### src/rtl/fp_addsub.sv
// Single-precision (binary32) adder/subtractor. The datapath is one combinational stage whose result is captured on add_start.
// Build option ADDSUB_RNE_EN: when defined, round to nearest even; otherwise truncate toward zero.
module fp_addsub (
    input  logic        clk,
    input  logic        n_rst,
    input  logic        add_start,
    input  logic        mode,
    input  logic [31:0] op1,
    input  logic [31:0] op2,
    output logic [31:0] add_result,
    output logic        add_done,
    output logic        add_overflow
);

    localparam logic [31:0] QNAN   = 32'h7FC00000;
    localparam logic [26:0] ONES27 = '1;

`ifdef ADDSUB_RNE_EN
    localparam logic RNE_EN = 1'b1;
`else
    localparam logic RNE_EN = 1'b0;
`endif

    logic        sign_x, sign_y;
    logic [7:0]  exp_x, exp_y;
    logic [22:0] frac_x, frac_y;
    logic        nan_x, nan_y, inf_x, inf_y, zero_x, zero_y;

    logic        swap;
    logic        sign_a, sign_b, eff_sub;
    logic [7:0]  exp_a, exp_b, exp_diff;
    logic [22:0] frac_a, frac_b;
    logic [26:0] mant_a, mant_b, mant_b_al;

    logic [27:0] sum_ab;
    logic [26:0] diff_ab;
    logic [4:0]  lzc;
    logic        lzc_found;

    logic [26:0] mant_n;
    logic [9:0]  exp_n, exp_f;
    logic        round_up;
    logic [24:0] mant_r;
    logic [22:0] frac_f;

    logic [31:0] result_d, result_q;
    logic        ovf_d, ovf_q;
    logic        done_q;

    // Operand B's sign is flipped for subtraction so the rest of the datapath only adds.
    assign sign_x = op1[31];
    assign exp_x  = op1[30:23];
    assign frac_x = op1[22:0];
    assign sign_y = op2[31] ^ mode;
    assign exp_y  = op2[30:23];
    assign frac_y = op2[22:0];

    assign nan_x  = (exp_x == 8'hFF) && (frac_x != 23'd0);
    assign nan_y  = (exp_y == 8'hFF) && (frac_y != 23'd0);
    assign inf_x  = (exp_x == 8'hFF) && (frac_x == 23'd0);
    assign inf_y  = (exp_y == 8'hFF) && (frac_y == 23'd0);
    assign zero_x = (exp_x == 8'd0);
    assign zero_y = (exp_y == 8'd0);

    assign swap   = {exp_y, frac_y} > {exp_x, frac_x};
    assign sign_a = swap ? sign_y : sign_x;
    assign exp_a  = swap ? exp_y  : exp_x;
    assign frac_a = swap ? frac_y : frac_x;
    assign sign_b = swap ? sign_x : sign_y;
    assign exp_b  = swap ? exp_x  : exp_y;
    assign frac_b = swap ? frac_x : frac_y;

    assign eff_sub  = sign_a ^ sign_b;
    assign exp_diff = exp_a - exp_b;
    assign mant_a   = {1'b1, frac_a, 3'b000};
    assign mant_b   = {1'b1, frac_b, 3'b000};

    // Bits shifted past the round position are folded into the sticky LSB.
    always_comb begin
        if (exp_diff >= 8'd27) begin
            mant_b_al = 27'd1;
        end else begin
            mant_b_al = (mant_b >> exp_diff)
                      | {26'd0, |(mant_b & ~(ONES27 << exp_diff))};
        end
    end

    assign sum_ab  = {1'b0, mant_a} + {1'b0, mant_b_al};
    assign diff_ab = mant_a - mant_b_al;

    always_comb begin
        lzc       = 5'd0;
        lzc_found = 1'b0;
        for (int i = 26; i >= 0; i--) begin
            if (!lzc_found && diff_ab[i]) begin
                lzc       = 5'(26 - i);
                lzc_found = 1'b1;
            end
        end
    end

    always_comb begin
        if (eff_sub) begin
            mant_n = diff_ab << lzc;
            exp_n  = {2'b00, exp_a} - {5'd0, lzc};
        end else if (sum_ab[27]) begin
            mant_n = {sum_ab[27:2], sum_ab[1] | sum_ab[0]};
            exp_n  = {2'b00, exp_a} + 10'd1;
        end else begin
            mant_n = sum_ab[26:0];
            exp_n  = {2'b00, exp_a};
        end
    end

    // mant_n[3] is the result LSB; [2:0] are guard, round and sticky.
    assign round_up = RNE_EN & mant_n[2] & (mant_n[1] | mant_n[0] | mant_n[3]);
    assign mant_r   = {1'b0, mant_n[26:3]} + {24'd0, round_up};
    assign frac_f   = mant_r[24] ? mant_r[23:1] : mant_r[22:0];
    assign exp_f    = mant_r[24] ? (exp_n + 10'd1) : exp_n;

    always_comb begin
        result_d = 32'h0;
        ovf_d    = 1'b0;
        if (nan_x || nan_y || (inf_x && inf_y && (sign_x != sign_y))) begin
            result_d = QNAN;
        end else if (inf_x) begin
            result_d = {sign_x, 8'hFF, 23'd0};
        end else if (inf_y) begin
            result_d = {sign_y, 8'hFF, 23'd0};
        end else if (zero_x && zero_y) begin
            result_d = {sign_x & sign_y, 31'd0};
        end else if (zero_x) begin
            result_d = {sign_y, exp_y, frac_y};
        end else if (zero_y) begin
            result_d = {sign_x, exp_x, frac_x};
        end else if (eff_sub && (diff_ab == 27'd0)) begin
            result_d = 32'h0;
        end else if (exp_n[9] || (exp_n == 10'd0)) begin
            result_d = {sign_a, 31'd0};
        end else if (exp_f >= 10'd255) begin
            result_d = {sign_a, 8'hFF, 23'd0};
            ovf_d    = 1'b1;
        end else begin
            result_d = {sign_a, exp_f[7:0], frac_f};
        end
    end

    always_ff @(posedge clk or negedge n_rst) begin
        if (!n_rst) begin
            result_q <= 32'h0;
            ovf_q    <= 1'b0;
            done_q   <= 1'b0;
        end else if (add_start) begin
            result_q <= result_d;
            ovf_q    <= ovf_d;
            done_q   <= 1'b1;
        end else begin
            done_q   <= 1'b0;
        end
    end

    assign add_result   = result_q;
    assign add_overflow = ovf_q;
    assign add_done     = done_q;

endmodule

### config.mk
export PLATFORM = asap7
export DESIGN_NAME = fp_addsub
export DESIGN_NICKNAME = d
export VERILOG_FILES = /design/src/rtl/fp_addsub.sv
export SDC_FILE = /design/constraint.sdc
export NUM_CORES = 1
export LEC_CHECK = 0
export ABC_AREA = 0
export BUFFER_PORTS_ARGS = -buffer_cell BUFx2_ASAP7_75t_R
export CORE_MARGIN = 1
export CORE_UTILIZATION = 40
export CORNER = BC
export CTS_CLUSTER_DIAMETER = 5
export DETAILED_ROUTE_END_ITERATION = 7
export GPL_TIMING_DRIVEN = 0
export MAX_ROUTING_LAYER = M5
export PLACE_DENSITY_LB_ADDON = 0.12
export SETUP_SLACK_MARGIN = 5.0
export SYNTH_ARGS = -nofsm -noshare
export SYNTH_HDL_FRONTEND = slang
export SYNTH_SLANG_ARGS = --single-unit
### constraint.sdc
# times in ps, capacitances in fF
create_clock -name clk -period 870 [get_ports clk]
set_input_delay 43.5 -clock clk [delete_from_list [all_inputs] [get_ports clk]]
set_output_delay 43.5 -clock clk [all_outputs]
set_load 1 [all_outputs]
==> metrics, run 1 <==
status=finished, violations left; failing checks=setup timing; fillers=2867; mean area per synthesized cell=0.107 um^2; die width=24.7 um; boundary pin count=102; Vias=21100; Adder-Cell Fraction of Synth Area=0.0314; final worst slack=-77.3 ps; Rows=83; first-pass GRT wire length=10800 um; # nets final=2219; RSZ-0062 raised after global routing=true; fraction of layout cells with a size suffix above 1=0.463; placeable core area=506 um^2; CP Capture Type=flip-flop; DR WL/cell=3.33 um; Tightest Hold Check Type=input port to flip-flop; Seq. cell area=12.9 um^2; GRT overflow=0; via-per-instance ratio=9.10; synth unique cells=56; R2R depth=2; Hold Worst Slack=9.62 ps; commonest non-fill, non-tap cell in the layout=AO21x1; FMAX=1060 MHz; final hold vios=0; n_diodes=0; Syn Std Cell Area=205 um^2; CTS buffer count=5; slowest CP cell=OR5x1; largest net degree at the start of global routing=35; DP Area=218 um^2; Post-Layout Inst Area=236 um^2; CP max stage delay=35 ps; endpoints failing setup=32; ys async rst share=1.00; leakage=164 nW; Min-Delay Path Depth=1; peak supply drop=1.28 mV; htree depth=2; Clock Path Buffers=2; GRT Util Overall=0.187; compound-gate portion of the synthesized area=0.399; DIE AREA=608 um^2; DR DRC count=0; Syn. warnings=1; Routed WL=7720 um; Worst-path clk slew=13 ps; register bit count reported by yosys=34; post-route ant nets=0; Initial Util=0.406; clock skew=0 ps; Die Height=24.7 um; cell repeated most along the worst path=BUFx6f; HPWL after DPL=6240 um; CP arrival=979 ps; Rel. slew slack=0.646; final worst path period share=1.09; Slew Limit Fails=0; worst-skew pair later-pin latency=36 ps; drt pass-1 iters=8; CTS root buf=BUFx8; register area share after synthesis=0.0628; CTS tree=built; XOR/XNOR share of the synthesized area=0.0878; Layout area overhead=14.9%; CP Max Fanout=10; vias in the first global route=17500; Pwr Density=5090 mW/mm^2; CP Class=input port to flip-flop; Mapped Cells=1911; maxcap violations=0; commonest cells after routing, fill and taps aside=AO21x1, BUFx3, BUFx2, AND2x2, NAND2x1; clk sinks=34; gp weighted congestion=0.745; CP required=902 ps; Top FF cell, synth=DFFASRHQNx1; Slew @ Worst Pin=113 ps; area of the multi-input gates=178 um^2; port bufs=74; CP startpoint kind=input port; combinational family with the most area after synthesis=compound AO/OA/AOI/OAI gates; Simple-Gate Fraction of Synth Area=0.337; First DRT Iteration DRCs=697; fin crit period=947 ps
## layer usage
metal  wire length, um  GRT usage  vias to the layer above
M3                3750      0.300                     1780
M2                2820      0.344                    11600
M5                 167     0.0197                        0
M7                   0          -                        -
M4                 969     0.0306                      169
M1                   -          -                     7497
M6                   0          -                        0
## worst max-delay path: cells and delay by family
kind / cells / cell delay (ps)
fa+ha+maj: 3 / 66
buf+inv: 10 / 154
xor+xnor: 4 / 101
compound gates: 12 / 265
simple gates: 14 / 326
## cells by family after synthesis
group	count (synthesis)
and+or+nand+nor	744
other	1
DFF	34
AOI/OAI and AO/OA	701
adders and majority gates	48
buffers and inverters	271
xor gates and xnor gates	112
## worst paths after layout
check	from	to	slack (ps)
max in group asynchronous	n_rst	add_result[10]	821
min in group asynchronous	n_rst	add_overflow	27
worst max-delay path	op2[10]	add_result[21]	-77
worst min register to register	add_result[22]	add_result[22]	39
worst max register to register	add_result[23]	add_result[23]	779
worst min-delay path	add_start	add_done	10
## power by group
part	internal (mW)	switching [mW]	total (mW)
registers	0.0781	0.00580	0.0839
logic	0.504	0.550	1.05
clock network	0.0395	0.0227	0.0622
## registers in the layout (all words and copies together) (netlist names)
register,flops
add_done,1
add_overflow,1
add_result,32
## through the flow
step | util | total power [mW] | instances | worst slack [ps] | TNS, ps
5_1_grt | 0.466 | 1.23 | 2316 | -90.7 | -2553
4_1_cts | 0.457 | 1.16 | 2276 | -72.9 | -1927
3_5_place_dp | 0.432 | 1.05 | 2184 | -218 | -6660
6_report | 0.466 | 1.20 | 2316 | -77.3 | -2099
2_1_floorplan | - | 0.898 | 1944 | -75.2 | -2224
3_3_place_gp | 0.432 | 1.05 | 2184 | -215 | -6617
## synthesized netlist by cell type, types with 49 or more instances
| master | number | area, um^2 |
|---|---|---|
| AO21x1 | 210 | 18.4 |
| AND2x2 | 143 | 12.5 |
| NAND2x1 | 134 | 11.7 |
| INVx1 | 129 | 5.64 |
| BUFx2 | 116 | 8.46 |
| OA21x2 | 114 | 11.6 |
| AND3x1 | 101 | 8.84 |
| OR3x1 | 98 | 8.57 |
| XNOR2x2 | 87 | 14.0 |
| NOR2x1 | 76 | 6.65 |
| OR2x2 | 67 | 5.86 |
| AO221x1 | 62 | 9.04 |
| OA211x2 | 61 | 7.12 |
| OAI21x1 | 49 | 5.72 |
## cell type report
type | count | area share
clock buffer | 7 | 0.00544
multi-input combinational | 1606 | 0.757
tap | 166 | 0.0205
inverter | 131 | 0.0255
sequential | 34 | 0.0547
clock inverter | 1 | 0.000371
timing repair buffer | 201 | 0.0769
tie | 34 | 0.00631
buffer | 136 | 0.0536
## timing repair
item / in CTS / in global routing
setup endpoints to repair: 32 / 32
resized for setup: 119 / 27
setup buffers: 82 / 41
endpoints found under the hold margin: 0 / 0
hold buffers: 0 / 0
gates cloned: 4 / 1
pin swaps: 104 / 41
Note: power is estimated with default switching activity, not from simulation.
==> run 2, diff against run 1 <==
Settings changed: ABC_AREA 0 to 1, CTS_CLUSTER_DIAMETER 5 to 10.
==> metrics, run 2 <==
CTS tree=built; synth unique cells=47 (-16%); die width=26.8 um (+8.8%); Yosys top cell area share=0.134 (+0.0450); Clock Path Buffers=2 (unchanged); endpoints failing setup=32 (unchanged); Post-Layout Inst Area=298 um^2 (+26%); R2R Setup Slk=784 ps (+6 ps); Slew Limit Fails=0 (unchanged); largest net degree at the start of global routing=35 (unchanged); Pwr Density=5190 mW/mm^2 (+1.9%); vias in the first global route=20000 (+14%); Layout area overhead=20.9%; CP arrival=926 ps (-53 ps); Mapped Cells=2455 (+28%); clock skew=0 ps (unchanged); Syn. warnings=1 (unchanged); final worst path period share=1.04 (-0.0503); peak supply drop=1.26 mV (-1.1%); CP Class=input port to flip-flop; fin crit period=903 ps (-43.8 ps); DR DRC count=0 (unchanged); commonest cells in the netlist=NOR2x1, NAND2x1, INVx1; leakage=201 nW (+22%); GRT Util Overall=0.176 (-0.0118); DP Area=261 um^2 (+19%); post-route ant nets=0 (unchanged); mean area per synthesized cell=0.100 um^2 (-6.5%); commonest non-fill, non-tap cell in the layout=NOR2x1; Top delay family on crit path=simple AND/OR/NAND/NOR gates; Crit Reg-Reg Startpoint=add_result[15]; DR WL/cell=2.78 um (-17%); leading area contributor after synthesis=NOR2x1; HPWL after DPL=6940 um (+11%); port bufs=77 (+4.1%); register bit count reported by yosys=34 (unchanged); Worst-path clk slew=12 ps (about the same); R2R depth=3 (+1); final core utilization=0.489 (+0.0234); failing checks=setup timing; First DRT Iteration DRCs=348 (-50%); cell repeated most along the worst path=OAI21x1; CP startpoint kind=input port; worst-skew pair later-pin latency=36 ps (about the same); Rows=91 (+9.6%); fraction of layout cells with a size suffix above 1=0.343 (-0.120); # nets final=2910 (+31%); CTS root buf=BUFx8; dpl ws=-263 ps (-45.0 ps); ys async rst share=1.00 (unchanged); Die Height=26.8 um (+8.8%); first-pass GRT wire length=12100 um (+11%); most common cell in the netlist=NOR2x1; CP Capture Type=flip-flop; FF-to-FF End=add_result[15]; final hold vios=0 (unchanged); Syn Std Cell Area=247 um^2 (+20%); Vias=23000 (+9.2%); boundary pin count=102 (unchanged); final worst slack=-33.5 ps (+43.8 ps); drt pass-1 iters=5 (-3); Routed WL=8390 um (+8.8%); FMAX=1110 MHz (+4.8%); final setup TNS=-811 ps (+1288 ps); critical path buffer and inverter count=12 (+2); WHS Endpoint=add_done; Hold Startpoint=add_start; register area share after synthesis=0.0523 (-0.0105); Initial Util=0.405 (-0.000949); # hold bufs at CTS=0 (unchanged); placeable core area=609 um^2 (+20%); CP max stage delay=30 ps (-5 ps); top post-synthesis cells by area=NOR2x1, NAND2x1, OAI21x1; CP Max Fanout=7 (-3); via-per-instance ratio=7.62 (-16%); maxcap violations=0 (unchanged); status=finished, violations left; Tightest Hold Check Type=input port to flip-flop; gp weighted congestion=0.713 (-4.2%); CTS buffer count=5 (unchanged); Slew @ Worst Pin=127 ps (+13.7 ps); CP required=892 ps (-10 ps); GRT overflow=0 (unchanged); n_diodes=0 (unchanged); slowest CP cell=XOR2x2; clk sinks=34 (unchanged); max reg flops=32 (unchanged); Rel. slew slack=0.603 (-0.0428); commonest cells after routing, fill and taps aside=NOR2x1, INVx1, NAND2x1, OAI21x1, BUFx3; htree depth=2 (unchanged); RSZ-0062 raised after global routing=true; DIE AREA=720 um^2 (+18%); Min-Delay Path Depth=1 (unchanged); Top FF cell, synth=DFFASRHQNx1
[run 2: power breakdown]
part	switching [mW]	internal, mW
logic	0.833	0.558
clock network	0.0229	0.0414
registers	0.00852	0.0820
total	0.865	0.682
[run 2: through the flow]
stage | total power [mW] | hold slack (ps) | std cells
floorplan | 1.13 | 26.6 | 2488
detailed placement | 1.31 | 39.1 | 2747
CTS | 1.48 | 6.04 | 2936
global route | 1.59 | 5.85 | 3022
global placement | 1.31 | 39.2 | 2747
finish | 1.55 | 6.53 | 3022
[run 2: kinds of logic after synthesis]
| logic type | share of synthesized area |
|---|---|
| buffers and inverters | 0.108 |
| flip-flops | 0.0523 |
| AND/OR/NAND/NOR | 0.424 |
| AO/OA/AOI/OAI | 0.352 |
| other | 0.000177 |
| XOR/XNOR | 0.0612 |
| adder cells (fa/ha/maj) | 0.00272 |
[run 2: how the worst max path moves through the flow]
stage          startpoint              to  slack (ps)  cells after the start
6_report          op1[18]  add_result[21]         -33                     56
5_1_grt           op2[15]  add_result[21]         -61                     56
4_1_cts           op1[18]  add_result[20]         -37                     58
3_5_place_dp      op2[24]  add_result[21]        -263                     57
3_3_place_gp      op2[24]  add_result[21]        -264                     57
2_1_floorplan     op1[29]  add_result[14]        -102                     58
[run 2: layout make-up]
type                    count  area [um^2]
tie cells                  34         1.49
well taps                 182         5.31
multi-input cells        1940          214
inverters                 372         17.4
flip-flops and latches     34         12.9
clock buffers               7         1.34
fillers                  3351          311
repair buffers            346         32.5
plain buffers             107         12.8
[run 2: metal layers]
metal	global-route usage	routed length, um
M7	-	0
M6	-	0
M5	0.0146	152
M4	0.0175	718
M3	0.288	4240
M2	0.327	3280
[run 2: repair_timing]
action | CTS | global route
endpoints found under the setup margin | 32 | 32
gates cloned | 8 | 1
pin swaps | 184 | 168
setup buffers | 176 | 89
gates resized for setup | 169 | 100
==> run 3, diff against run 2 <==
Settings changed: BUFFER_PORTS_ARGS -buffer_cell BUFx2_ASAP7_75t_R to not set, DONT_BUFFER_PORTS set to 1.
Clock period 870 ps to 1035 ps, I/O delays scaled along.
==> metrics, run 3 (synthesis results as in run 2) <==
Min-Delay Path Depth=0 (-1); Global Route M3 Usage=0.270 (-0.0184); CP Max Fanout=10 (+3); final hold vios=0 (unchanged); gp weighted congestion=0.715 (+0.24%); commonest cells after routing, fill and taps aside=NOR2x1, NAND2x1, INVx1, OAI21x1, AOI21x1; cell repeated most along the worst path=NAND2x1; CTS root buf=BUFx8; Top delay family on crit path=simple AND/OR/NAND/NOR gates; htree depth=2 (unchanged); die width=26.8 um (unchanged); HPWL after DPL=6910 um (-0.43%); fin crit period=1004 ps; Stages on worst setup path=57 (+1.8%); final worst path period share=0.970; vias in the first global route=18600 (-6.7%); non-filler instance count after layout=2784 (-7.9%); DR DRC count=0 (unchanged); Gate power share=0.893 (-0.007); Routed WL=8020 um (-4.5%); M2 usage=0.311 (-0.0168); Tightest Hold Check Type=input port to flip-flop; final worst slack=31.4 ps (+64.9 ps); Vias=21500 (-6.4%); CTS buffer count=5 (unchanged); via-per-instance ratio=7.74 (+1.6%); # nets final=2671 (-8.2%); CTS tree=built; worst-skew pair later-pin latency=37 ps (about the same); First DRT Iteration DRCs=320 (-8.0%); M4 GRT Util=0.0214 (+0.00393); critical path buffer and inverter count=15 (+3); GR peak layer=M2; fillers=3433 (+2.4%); maxcap violations=0 (unchanged); sw frac=0.582 (+0.0229); DR WL/cell=2.88 um (+3.7%); port bufs=0 (-100%); Reg power frac=0.065 (+0.006); Rows=91 (unchanged); endpoints failing setup=0 (-100%); leakage=170 nW (-16%); boundary pin count=102 (unchanged); status=complete, no violations; CP Class=input port to flip-flop; Slew @ Worst Pin=128 ps (+1.06 ps); DIE AREA=720 um^2 (unchanged); RSZ-0062 raised after global routing=true; largest net degree at the start of global routing=35 (unchanged); CP required=1058 ps (+166 ps); Die Height=26.8 um (unchanged); CP max stage delay=37 ps (+7 ps); fraction of layout cells with a size suffix above 1=0.246 (-0.0973); clock skew=0 ps (unchanged); n_diodes=0 (unchanged); Internal=495 uW (-27%); Layout area overhead=8.44%; placeable core area=609 um^2 (unchanged); Worst-path clk slew=12 ps (about the same); CP startpoint kind=input port; Rel. slew slack=0.600 (-0.00330); Post-Place Cells=2670 (-2.8%); drt pass-1 iters=4 (-1); peak supply drop=1.07 mV (-15%); FMAX=996 MHz; total net switching power=689 uW (-20%); Clock Power Share=0.043 (about the same); CP arrival=1026 ps (+101 ps); max reg flops=32 (unchanged); GRT overflow=0 (unchanged); Pwr Density=4430 mW/mm^2 (-15%); commonest non-fill, non-tap cell in the layout=NOR2x1; dpl ws=-124 ps (+139 ps); Initial Util=0.405 (unchanged); post-route ant nets=0 (unchanged); first-pass GRT wire length=11400 um (-5.5%); CP Capture Type=flip-flop; slowest CP cell=FAx1; clk sinks=34 (unchanged); Clock Path Buffers=2 (unchanged); R2R depth=3 (unchanged); Slew Limit Fails=0 (unchanged); GRT Util Overall=0.167 (-0.00815)
-- run 3: changes by cell type in the layout (fill, tap and decap cells not counted), moves of 14 or more --
cell | previous run | this run
BUFx3 | 241 | 107
INVx2 | 30 | 16
NOR2x2 | 61 | 30
BUFx2 | 110 | 73
BUFx6f | 62 | 21
INVx1 | 325 | 349
NAND2x2 | 81 | 54
NAND2x1 | 322 | 350
NOR2x1 | 341 | 372
-- run 3: path summary, 6_finish.rpt --
kind / from / to / slack [ps]
setup / recovery: op1[18] / add_result[14] / 31
hold / removal: add_start / add_done / 2
setup reg to reg: add_result[29] / add_result[29] / 947
hold reg to reg: add_overflow / add_overflow / 40
max in group asynchronous: n_rst / add_result[18] / 974
min in group asynchronous: n_rst / add_result[23] / 29
-- run 3: worst register-to-register path: stages (launching register included) --
cell and delay [ps]:
DFFASRHQNx1 39, INVx1 13, NOR2x1 11, AOI21x1 12
-- run 3: power groups by stage --
stage	registers, mW	clock network [mW]	logic, mW
finish	0.0767	0.0505	1.06
global route	0.0771	0.0525	1.09
global placement	0.0776	0	0.986
CTS	0.0766	0.0507	1.01
floorplan	0.0759	0	0.865
detailed placement	0.0776	0	0.988
-- run 3: final cells by class --
type,instances,area [um^2],area share
multi-input cells,1940,210,0.785
inverters,372,16.8,0.0627
flip-flops and latches,34,12.9,0.0482
plain buffers,108,10.2,0.0383
repair buffers,106,9.65,0.0361
well taps,182,5.31,0.0199
tie cells,34,1.49,0.00556
clock buffers,7,1.18,0.00442
clock inverters,1,0.102,0.000382
-- run 3: per-layer routing --
| layer | routed length, um | vias up | part of all wire |
|---|---|---|---|
| M7 | 0 | - | 0 |
| M6 | 0 | 0 | 0 |
| M5 | 180 | 0 | 0.022 |
| M4 | 702 | 131 | 0.088 |
| M3 | 3980 | 1221 | 0.50 |
| M2 | 3160 | 12000 | 0.39 |
| M1 | - | 8183 | - |
-- run 3: stage by stage --
stage	hold slack [ps]	power [mW]	utilization	cell area (um^2)	TNS, ps
after floorplan	34.8	0.941	-	248	0
after global placement	35.7	1.06	0.416	253	-3317
after detailed placement	35.6	1.07	0.416	253	-3460
after CTS	1.42	1.14	0.425	259	0
after global routing	0.200	1.22	0.439	267	0
final	1.97	1.18	0.439	267	0
-- run 3: timing repair --
item	in CTS	in global routing
gates resized for setup	18	36
endpoints found under the hold margin	34	0
hold buffers	1	0
gates cloned	1	3
pin swaps	31	54
setup endpoints to repair	32	31
setup buffers	35	67
